$ cat src/rtl/instr_fetch_unit_pkg.sv
// Shared fetch/decode definitions: data width, NOP encoding, fetch buffer entry
// and the 5-bit major opcodes (instr[6:2]) the decoder switches on.
package fetch_pkg;

  localparam int unsigned XLEN = 32;
  localparam logic [XLEN-1:0] NOP_INSTR = 32'h0000_0013;

  typedef struct packed {
    logic [XLEN-1:0] pc;
    logic [XLEN-1:0] instr;
  } fetch_entry_t;

  localparam logic [4:0] OPCODE_LOAD     = 5'b00000;
  localparam logic [4:0] OPCODE_MISC_MEM = 5'b00011;
  localparam logic [4:0] OPCODE_OP_IMM   = 5'b00100;
  localparam logic [4:0] OPCODE_AUIPC    = 5'b00101;
  localparam logic [4:0] OPCODE_STORE    = 5'b01000;
  localparam logic [4:0] OPCODE_OP       = 5'b01100;
  localparam logic [4:0] OPCODE_LUI      = 5'b01101;
  localparam logic [4:0] OPCODE_BRANCH   = 5'b11000;
  localparam logic [4:0] OPCODE_JALR     = 5'b11001;
  localparam logic [4:0] OPCODE_JAL      = 5'b11011;
  localparam logic [4:0] OPCODE_SYSTEM   = 5'b11100;

endpackage

$ cat src/rtl/instr_fetch_unit_if.sv
// Fetch-unit bus: instruction-memory request/response, decode handshake and
// execute redirect. master = fetch unit, slave = memory/decode/execute side.
interface instr_fetch_unit_if;
  import fetch_pkg::*;

  logic            imem_req_valid;
  logic            imem_req_ready;
  logic [XLEN-1:0] imem_addr;
  logic            imem_rsp_valid;
  logic [XLEN-1:0] imem_rdata;
  logic            if_valid;
  logic            if_ready;
  logic [XLEN-1:0] if_instr;
  logic [XLEN-1:0] if_pc;
  logic            if_illegal;
  logic            redirect_valid;
  logic [XLEN-1:0] redirect_pc;

  modport master (
    output imem_req_valid, imem_addr, if_valid, if_instr, if_pc, if_illegal,
    input  imem_req_ready, imem_rsp_valid, imem_rdata, if_ready,
           redirect_valid, redirect_pc
  );

  modport slave (
    input  imem_req_valid, imem_addr, if_valid, if_instr, if_pc, if_illegal,
    output imem_req_ready, imem_rsp_valid, imem_rdata, if_ready,
           redirect_valid, redirect_pc
  );

endinterface

$ cat src/rtl/instr_fetch_unit_fifo.sv
// Small synchronous FIFO (power-of-2 depth) with flush; push while full is
// accepted only when a pop frees the slot in the same cycle.
module fetch_fifo
  import fetch_pkg::*;
#(
  parameter int unsigned DEPTH = 2,
  parameter type         T     = fetch_entry_t
) (
  input  logic                       clk,
  input  logic                       rst,
  input  logic                       flush,
  input  logic                       push,
  input  T                           push_data,
  input  logic                       pop,
  output T                           head,
  output logic                       empty,
  output logic                       full,
  output logic [$clog2(DEPTH+1)-1:0] count
);

  localparam int unsigned PW = $clog2(DEPTH);
  localparam int unsigned CW = $clog2(DEPTH+1);

  T              mem [DEPTH];
  logic [PW-1:0] rd_ptr;
  logic [PW-1:0] wr_ptr;
  logic          do_push;
  logic          do_pop;

  always_comb begin
    empty   = (count == '0);
    full    = (count == CW'(DEPTH));
    do_pop  = pop && !empty;
    do_push = push && (!full || do_pop);
    head    = mem[rd_ptr];
  end

  always_ff @(posedge clk) begin
    if (rst || flush) begin
      rd_ptr <= '0;
      wr_ptr <= '0;
      count  <= '0;
    end else begin
      if (do_push) begin
        mem[wr_ptr] <= push_data;
        wr_ptr      <= wr_ptr + 1'b1;
      end
      if (do_pop) begin
        rd_ptr <= rd_ptr + 1'b1;
      end
      count <= count + CW'(do_push) - CW'(do_pop);
    end
  end

endmodule

$ cat src/rtl/instr_fetch_unit.sv
// Instruction fetch unit: PC, credit-limited in-order imem reads, buffered
// {pc,instr} stream to decode, redirect with stale-response discard.
// Optional macro FETCH_ILLEGAL_CHECK_EN enables the non-32-bit instruction flag.
module instr_fetch_unit
  import fetch_pkg::*;
#(
  parameter logic [XLEN-1:0] RESET_PC   = '0,
  parameter int unsigned     FIFO_DEPTH = 2
) (
  input logic                clk,
  input logic                rst,
  instr_fetch_unit_if.master bus
);

  localparam int unsigned CW = $clog2(FIFO_DEPTH+1);

  logic [XLEN-1:0] fetch_pc;
  logic [XLEN-1:0] rsp_pc;
  logic [CW-1:0]   outstanding;
  logic [CW-1:0]   discard;
  logic [CW-1:0]   fifo_count;
  logic [CW:0]     inflight;
  logic            fifo_empty;
  logic            fifo_full;
  logic            pcq_empty;
  logic            pcq_full;
  logic            credit_ok;
  logic            req_fire;
  logic            rsp_keep;
  logic            pop;
  fetch_entry_t    head;
  fetch_entry_t    push_entry;

  always_comb begin
    inflight  = {1'b0, fifo_count} + {1'b0, outstanding};
    credit_ok = (inflight < (CW+1)'(FIFO_DEPTH)) && !pcq_full;
  end

  assign bus.imem_req_valid = !rst && !bus.redirect_valid && credit_ok;
  assign bus.imem_addr      = fetch_pc;
  assign req_fire           = bus.imem_req_valid && bus.imem_req_ready;
  assign rsp_keep           = bus.imem_rsp_valid && !pcq_empty && (discard == '0)
                              && !bus.redirect_valid;
  assign pop                = !fifo_empty && bus.if_ready;
  assign push_entry         = '{pc: rsp_pc, instr: bus.imem_rdata};

  fetch_fifo #(
    .DEPTH (FIFO_DEPTH),
    .T     (fetch_entry_t)
  ) u_fetch_fifo (
    .clk       (clk),
    .rst       (rst),
    .flush     (bus.redirect_valid),
    .push      (rsp_keep),
    .push_data (push_entry),
    .pop       (pop),
    .head      (head),
    .empty     (fifo_empty),
    .full      (fifo_full),
    .count     (fifo_count)
  );

  // The pc queue holds one entry per in-flight request, so its occupancy is
  // the outstanding count. It is never flushed: stale responses still pop it.
  fetch_fifo #(
    .DEPTH (FIFO_DEPTH),
    .T     (logic [XLEN-1:0])
  ) u_pc_queue (
    .clk       (clk),
    .rst       (rst),
    .flush     (1'b0),
    .push      (req_fire),
    .push_data (fetch_pc),
    .pop       (bus.imem_rsp_valid),
    .head      (rsp_pc),
    .empty     (pcq_empty),
    .full      (pcq_full),
    .count     (outstanding)
  );

  always_ff @(posedge clk) begin
    if (rst) begin
      fetch_pc <= RESET_PC;
      discard  <= '0;
    end else if (bus.redirect_valid) begin
      fetch_pc <= bus.redirect_pc & ~XLEN'(3);
      discard  <= outstanding - CW'(bus.imem_rsp_valid);
    end else begin
      if (req_fire) begin
        fetch_pc <= fetch_pc + XLEN'(4);
      end
      if (bus.imem_rsp_valid && (discard != '0)) begin
        discard <= discard - 1'b1;
      end
    end
  end

  always_comb begin
    bus.if_valid = !fifo_empty;
    bus.if_instr = fifo_empty ? NOP_INSTR : head.instr;
    bus.if_pc    = fifo_empty ? '0 : head.pc;
  end

`ifdef FETCH_ILLEGAL_CHECK_EN
  assign bus.if_illegal = !fifo_empty && (head.instr[1:0] != 2'b11);
`else
  assign bus.if_illegal = 1'b0;
`endif

  a_no_live_drop : assert property (@(posedge clk) disable iff (rst)
    !(rsp_keep && fifo_full && !pop));

endmodule
$ cat src/flat_wrapper.sv
// flat-port wrapper written by rule: the top's interface ports become plain ports
module instr_fetch_unit_flat import fetch_pkg::*;
#(
  parameter logic [XLEN-1:0] RESET_PC   = '0,
  parameter int unsigned     FIFO_DEPTH = 2
)
  (clk, rst, bus_imem_req_valid, bus_imem_addr, bus_if_valid, bus_if_instr, bus_if_pc, bus_if_illegal, bus_imem_req_ready, bus_imem_rsp_valid, bus_imem_rdata, bus_if_ready, bus_redirect_valid, bus_redirect_pc);
  instr_fetch_unit_if bus_i ();
  input logic clk;
  input logic rst;
  output wire logic [$bits(bus_i.imem_req_valid)-1:0] bus_imem_req_valid;
  output wire logic [$bits(bus_i.imem_addr)-1:0] bus_imem_addr;
  output wire logic [$bits(bus_i.if_valid)-1:0] bus_if_valid;
  output wire logic [$bits(bus_i.if_instr)-1:0] bus_if_instr;
  output wire logic [$bits(bus_i.if_pc)-1:0] bus_if_pc;
  output wire logic [$bits(bus_i.if_illegal)-1:0] bus_if_illegal;
  input wire logic [$bits(bus_i.imem_req_ready)-1:0] bus_imem_req_ready;
  input wire logic [$bits(bus_i.imem_rsp_valid)-1:0] bus_imem_rsp_valid;
  input wire logic [$bits(bus_i.imem_rdata)-1:0] bus_imem_rdata;
  input wire logic [$bits(bus_i.if_ready)-1:0] bus_if_ready;
  input wire logic [$bits(bus_i.redirect_valid)-1:0] bus_redirect_valid;
  input wire logic [$bits(bus_i.redirect_pc)-1:0] bus_redirect_pc;
  assign bus_imem_req_valid = bus_i.imem_req_valid;
  assign bus_imem_addr = bus_i.imem_addr;
  assign bus_if_valid = bus_i.if_valid;
  assign bus_if_instr = bus_i.if_instr;
  assign bus_if_pc = bus_i.if_pc;
  assign bus_if_illegal = bus_i.if_illegal;
  assign bus_i.imem_req_ready = bus_imem_req_ready;
  assign bus_i.imem_rsp_valid = bus_imem_rsp_valid;
  assign bus_i.imem_rdata = bus_imem_rdata;
  assign bus_i.if_ready = bus_if_ready;
  assign bus_i.redirect_valid = bus_redirect_valid;
  assign bus_i.redirect_pc = bus_redirect_pc;
  instr_fetch_unit #(.RESET_PC(RESET_PC), .FIFO_DEPTH(FIFO_DEPTH)) u_core (.clk(clk), .rst(rst), .bus(bus_i));
endmodule
$ cat config.mk
export PLATFORM = ihp-sg13g2
export DESIGN_NAME = instr_fetch_unit_flat
export DESIGN_NICKNAME = d
export VERILOG_FILES = /design/src/rtl/instr_fetch_unit_pkg.sv /design/src/rtl/instr_fetch_unit_if.sv /design/src/rtl/instr_fetch_unit_fifo.sv /design/src/rtl/instr_fetch_unit.sv /design/src/flat_wrapper.sv
export SDC_FILE = /design/constraint.sdc
export NUM_CORES = 1
export LEC_CHECK = 0
export ABC_AREA = 1
export BUFFER_PORTS_ARGS = -buffer_cell sg13g2_buf_2
export CORE_UTILIZATION = 60
export CTS_CLUSTER_DIAMETER = 120
export DETAILED_ROUTE_END_ITERATION = 10
export HOLD_SLACK_MARGIN = 0.03
export PLACE_DENSITY = 0.85
export SLEW_MARGIN = 25
export SYNTH_ARGS = -nofsm -noshare
export SYNTH_HDL_FRONTEND = slang
export SYNTH_HIERARCHICAL = 1
export SYNTH_SLANG_ARGS = --single-unit
$ cat constraint.sdc
create_clock -name clk -period 5.7 [get_ports clk]
set_input_delay 0.285 -clock clk [delete_from_list [all_inputs] [get_ports clk]]
set_output_delay 0.285 -clock clk [all_outputs]
set_load 0.05 [all_outputs]
==> results of run 1 <==
## metrics by stage
step	util [%]	instances
after global routing	73.9	1698
after detailed placement	69.0	1656
final	73.9	1698
after CTS	73.9	1698
after floorplan	-	1469
after global placement	69.0	1656
## flip-flops by register name, summed over array words and instances, names as in the netlist, 2 cells and up, named ones only
name	cells
u_core/u_pc_queue/count	2
u_core/u_fetch_fifo/mem	128
u_core/discard	2
u_core/u_fetch_fifo/count	2
u_core/u_pc_queue/mem	64
u_core/bus.imem_addr	30
## cells in the final DEF (no fill, tap or decap), types with 3 or more instances in the layout
cell type    n
inv_1      141
buf_2      163
nand2b_1    14
mux2_1      96
o21ai_1    202
buf_16      33
tiehi      234
dfrbpq_1   234
nor2b_1     67
buf_8        9
nand2_1    189
xnor2_1      3
nor3_2       5
buf_1      102
nand4_1      5
a21oi_1     39
a22oi_1     29
nor2_2       8
tielo        6
nand2_2     52
nor2_1      16
nand3_1     34
## worst max-delay path, stage by stage, from the launching register on
cell and delay (ns):
dfrbpq_1 0.23, nand2_2 0.11, nor3_2 0.17, nand4_1 0.29, nor3_2 0.14, nand4_1 0.25, nor3_2 0.13, nand4_1 0.24
nor3_2 0.14, nand4_1 0.26, nor3_2 0.25, nand3_1 0.18, nand2b_2 0.05, nand3_1 0.07, a21oi_1 0.07
## worst min path at each step
stage | startpoint | end | slack, ns | depth (start not counted)
5_1_grt | bus_imem_rdata[3] | u_core/u_fetch_fifo/mem[1][3]$_DFFE_PP_ | 0.16 | 3
4_1_cts | bus_imem_rdata[7] | u_core/u_fetch_fifo/mem[0][7]$_DFFE_PP_ | 0.17 | 3
2_1_floorplan | u_core/u_fetch_fifo/rd_ptr$_SDFFE_PP0P_ | flop | 0.26 | 1
3_5_place_dp | u_core/u_pc_queue/rd_ptr$_SDFFE_PP0P_ | flop | 0.27 | 1
3_3_place_gp | u_core/u_fetch_fifo/rd_ptr$_SDFFE_PP0P_ | flop | 0.27 | 1
6_report | bus_imem_rdata[8] | u_core/u_fetch_fifo/mem[0][8]$_DFFE_PP_ | 0.20 | 3
## per-layer routing
metal	vias to the layer above	part of all wire (%)	global-route usage (%)
Metal3	128	44	15.1
Metal5	-	0	0
Metal2	3954	54	24.1
Metal4	0	1.5	0.00870
Metal1	4902	-	-
## cell families (layout without fill, tap and decap cells)
family	count (synthesis)	count (layout)	synth area share, %
AO/OA/AOI/OAI	274	274	12.0
multiplexers	96	96	8.18
buffers and inverters	222	451	9.45
XOR/XNOR	4	4	0.273
flip-flops	234	234	53.9
other	4	240	0.136
AND/OR/NAND/NOR	399	399	16.1
## power by group
part           internal (mW)  switching, mW
combinational         0.0874          0.123
sequential              2.33         0.0340
clock                  0.955          0.465
## layout make-up
| type | instances | area, um2 |
|---|---|---|
| multi-input cells | 773 | 7780 |
| flip-flops and latches | 234 | 11500 |
| repair buffers | 265 | 2220 |
| clock buffers | 42 | 1710 |
| inverters | 144 | 793 |
| fillers | 1514 | 9060 |
| tie cells | 240 | 1740 |
==> summary.md, run 1 <==
| Metric | Value |
|---|---|
| Vias in the first global route | `9489` |
| Leak | `725 nW` |
| Reg2reg start | `u_core/bus.imem_addr[2]$_SDFFE_PP0P_` |
| First-pass GRT wire length | `58.8 mm` |
| Max-fanout violation count | `0` |
| CTS tree | `built` |
| DR iter-0 viols | `396` |
| Crit path DAT | `2.87 ns` |
| Crit path capture | `u_core/bus.imem_addr[31]$_SDFFE_PP0P_` |
| Rows | `49` |
| Die area | `49900 um2` |
| Clock Latency Late Sink | `0.29 ns` |
| Predominant post-synthesis flop cell | `dfrbpq_1` |
| Max-cap violations | `0` |
| Synthesized instance count | `1233` |
| Avg WL per Cell | `21.3 um` |
| Worst vdd ir | `3840 uV` |
| Period minus WS final | `2.71 ns` |
| Endpoint of the worst-slack reg-to-reg timing path | `u_core/bus.imem_addr[31]$_SDFFE_PP0P_` |
| Worst setup SP type | `flop` |
| Ports | `169` |
| Setup ws final | `2.99 ns` |
| H-tree levels | `3` |
| Worst-path clk slew | `0.02 ns` |
| Reg-to-reg slack, setup | `2.99 ns` |
| Fraction of layout cells with a size suffix above 1 | `16.3%` |
| Clk_skew | `0.00550 ns` |
| CTS Hold Bufs | `0` |
| Final Max Slew Viols | `0` |
| DP Worst Slack | `3.04 ns` |
| Critical Path Start | `u_core/bus.imem_addr[2]$_SDFFE_PP0P_` |
| Period utilization | `47.5%` |
| Max-slew headroom | `85.7%` |
| Post-synthesis register bit count | `234` |
| Worst Tran Pin Value | `0.359 ns` |
| PD cells | `155 nW/um2` |
| DPL Wire Length | `28.1 mm` |
| DR pass1 iterations | `4` |
| Worst-path fanout max | `6` |
| WS Path Type | `flop to flop` |
| IO Port Bufs | `163` |
| DRC Markers | `0` |
| Power Total | `3.99 mW` |
| Via count | `8984` |
| Hold Crit Class | `primary input to flop` |
| Via/cell ratio | `5.29` |
| Mapped Area | `21300 um2` |
| Critical Path RT | `5.86 ns` |
| Largest area contributor in the synthesized netlist | `dfrbpq_1` |
| Final WL | `36.1 mm` |
| Status | `finished clean` |
| Post-CTS sizing | `0` |
| Final setup fails | `0` |
| Largest net degree at the start of global routing | `9` |
| Metal4 WL | `544 um` |
| Fmax | `370 MHz` |
| Count leader, synth | `dfrbpq_1` |
| Num CTS Buffers | `39` |
| Hold slack | `0.195 ns` |
| Fin nets | `1767` |
| Worst R2R Path Depth | `14` |
| Most common library cells after synthesis | `234 x dfrbpq_1, 202 x o21ai_1, 189 x nand2_1, 141 x inv_1, 96 x mux2_1` |
| Setup tns final | `0 ns` |
| Total track usage | `9.55%` |
| Wire length on Metal2 | `19.6 mm` |
| Tap Cells | `0` |
| Root Driver | `buf_8` |
| Die height | `223 um` |
| Placed Area | `24000 um2` |
| Final instance area | `25700 um2` |
| Layout area overhead | `20.8%` |
| Total congestion overflow | `0` |
| Initial antenna violation count | `0` |
| Top post-synthesis cells by area | `dfrbpq_1 54%, o21ai_1 8.6%, mux2_1 8.2%` |
| RSZ-0062 raised after global routing | `no` |
| Die X | `223 um` |
| Antenna-violating nets left | `0` |
| Core area | `34800 um2` |
| Initial Util | `61.2%` |
| Antenna cells | `0` |
| Critical Path Sink Type | `flop` |
| Sequential area share after synthesis | `53.9%` |
| Avg Cell Area, Syn | `17.3 um2` |
| Clock Sinks | `234` |
| Final Hold Vio Count | `0` |
| Synth top area share | `53.9%` |
| DR WL Metal3 | `16.0 mm` |
| Maximum clock insertion buffer count | `3` |
| Placer Congestion | `0.554` |
| Cell variety after synth | `34` |
| # Post-CTS Setup Buffers | `0` |
| Yosys warning count | `6` |
No activity file was read; power rests on OpenSTA's default activity.
==> run 2, diff against run 1 <==
- CORE_UTILIZATION: 60 -> 52
- PLACE_DENSITY: 0.85 -> 0.78
- clock period: 5.7 -> 2.25 ns (I/O delays scaled with it)
==> summary.md, run 2 (synthesis gave the netlist of run 1 again) <==
| Metric | Value |
|---|---|
| Status | `finished with violations` |
| Failing checks | `negative setup slack` |
| Final Hold Vio Count | `0` |
| Most frequent cells in the layout | `234 x tiehi, 230 x dfrbpq_1, 202 x o21ai_1, 188 x nand2_1, 174 x buf_2` |
| Die area | `56300 um2` |
| Max FFs per register | `128` |
| Total track usage | `8.80%` |
| Hold slack | `0.0674 ns` |
| Num CTS Buffers | `39` |
| Initial Util | `52.7%` |
| DRC Markers | `0` |
| Worst Tran Pin Value | `0.283 ns` |
| WS Path Type | `flop to flop` |
| RSZ-0062 raised after global routing | `yes` |
| Antenna-violating nets left | `0` |
| Avg WL per Cell | `21.5 um` |
| CP delay by family, top | `simple AND/OR/NAND/NOR gates` |
| Initial antenna violation count | `0` |
| Leak | `1010 nW` |
| Vias in the first global route | `9735` |
| Worst-path fanout max | `4` |
| Rows | `53` |
| Die X | `237 um` |
| Core area | `40400 um2` |
| First-pass GRT wire length | `60.3 mm` |
| Critical Path Sink Type | `flop` |
| Total congestion overflow | `0` |
| Critical-path top delay cell | `nand4_1` |
| Hold Crit Class | `primary input to flop` |
| Ports | `169` |
| Placer Congestion | `0.533` |
| Tap Cells | `0` |
| Crit path buf inv count | `3` |
| Critical Path RT | `2.41 ns` |
| Layout area overhead | `25.3%` |
| Reg with most FFs | `u_core/u_fetch_fifo/mem` |
| Worst vdd ir | `21300 uV` |
| Clk_skew | `0.00692 ns` |
| Die height | `237 um` |
| Root Driver | `buf_8` |
| Max-cap violations | `0` |
| Critical path cell sequence | `nand2_2 -> nor3_2 -> nand4_1 -> buf_2 -> nor3_2 -> nand4_1 -> nor3_2 -> nand4_1 -> nor3_2 -> nand4_1 -> buf_2 -> buf_8 -> nor2_2 -> nand3_1 -> xnor2_1 -> nand2_1 -> a21oi_1` |
| Largest net degree at the start of global routing | `9` |
| DR pass1 iterations | `4` |
| Final setup fails | `1` |
| Worst setup SP type | `flop` |
| Crit-path max cell delay | `0.20 ns` |
| PD cells | `382 nW/um2` |
| Max-slew headroom | `88.7%` |
| Final WL | `38.0 mm` |
| Maximum clock insertion buffer count | `3` |
| Antenna cells | `0` |
| CTS tree | `built` |
| Reg-to-reg slack, setup | `-0.005 ns` |
| Crit path DAT | `2.42 ns` |
| Worst-path clk slew | `0.02 ns` |
| Most common cell after layout, fill and taps aside | `tiehi` |
| IO Port Bufs | `163` |
| Final Max Slew Viols | `0` |
| Max-fanout violation count | `0` |
| Via/cell ratio | `5.17` |
| Period minus WS final | `2.26 ns` |
| Power Total | `10.2 mW` |
| Number of fill cells in the layout | `2037` |
| DR iter-0 viols | `388` |
| Via count | `9166` |
| Fin nets | `1841` |
| Clock Sinks | `234` |
| Fmax | `443 MHz` |
| H-tree levels | `3` |
| Setup ws final | `-0.00532 ns` |
| Clock Latency Late Sink | `0.29 ns` |
| Period utilization | `100%` |
| DPL Wire Length | `28.6 mm` |
| Fraction of layout cells with a size suffix above 1 | `16.8%` |
run 2: changes by cell type in the layout (fill, tap and decap cells not counted), sizes merged:
cell | before | now
dlygate4sd3 | 0 | 39
buf | 307 | 342
run 2: worst paths after layout:
| path | startpoint | endpoint | cells past startpoint |
|---|---|---|---|
| worst max-delay path | u_core/bus.imem_addr[2]$_SDFFE_PP0P_ | u_core/bus.imem_addr[28]$_SDFFE_PP0P_ | 17 |
| worst min-delay path | bus_redirect_pc[28] | u_core/bus.imem_addr[28]$_SDFFE_PP0P_ | 3 |
| worst max register to register | u_core/bus.imem_addr[2]$_SDFFE_PP0P_ | u_core/bus.imem_addr[28]$_SDFFE_PP0P_ | 17 |
| worst min register to register | u_core/u_pc_queue/rd_ptr$_SDFFE_PP0P_ | flop | 1 |
run 2: final cells by class:
type	count	area, um2	area share [%]
flip-flops and latches	234	11500	43.0
clock buffers	42	1710	6.41
multi-input cells	773	7800	29.3
repair buffers	339	3150	11.8
inverters	144	793	2.97
tie cells	240	1740	6.53
run 2: layer usage:
layer | track usage, % | vias up | wire [um]
Metal1 | - | 5052 | -
Metal2 | 21.8 | 4023 | 20900
Metal3 | 14.1 | 91 | 16800
Metal4 | 0 | 0 | 369
Metal5 | 0 | - | 0
run 2: worst min-delay path, delay by kind of cell:
family | cells | cell delay, ns
buffers and inverters | 1 | 0.06
AOI/OAI and AO/OA | 2 | 0.15
run 2: what timing repair did:
item                                    CTS  global route
setup buffers                             1            19
endpoints found under the hold margin    73             0
endpoints found under the setup margin    2             7
pin swaps                                 0             8
hold buffers                             39             0
resized for setup                         0             6
run 2: report_power, final:
part / total, mW / internal, mW / switching [mW]
Clock: 3.63 / 2.42 / 1.21
Combinational: 0.581 / 0.261 / 0.320
Sequential: 5.99 / 5.90 / 0.0867
run 2: per-stage QoR:
step                TNS [ns]  std cells  area (um2)  utilization, %  setup WS [ns]
global placement           0       1671       24100            59.8          0.109
floorplan            -0.0161       1469       23000               -        -0.0161
finish              -0.00532       1772       26700            66.0       -0.00532
CTS                        0       1753       26500            65.6         0.0102
detailed placement  -0.00357       1671       24100            59.8       -0.00357
global route          -0.935       1772       26700            66.0         -0.189
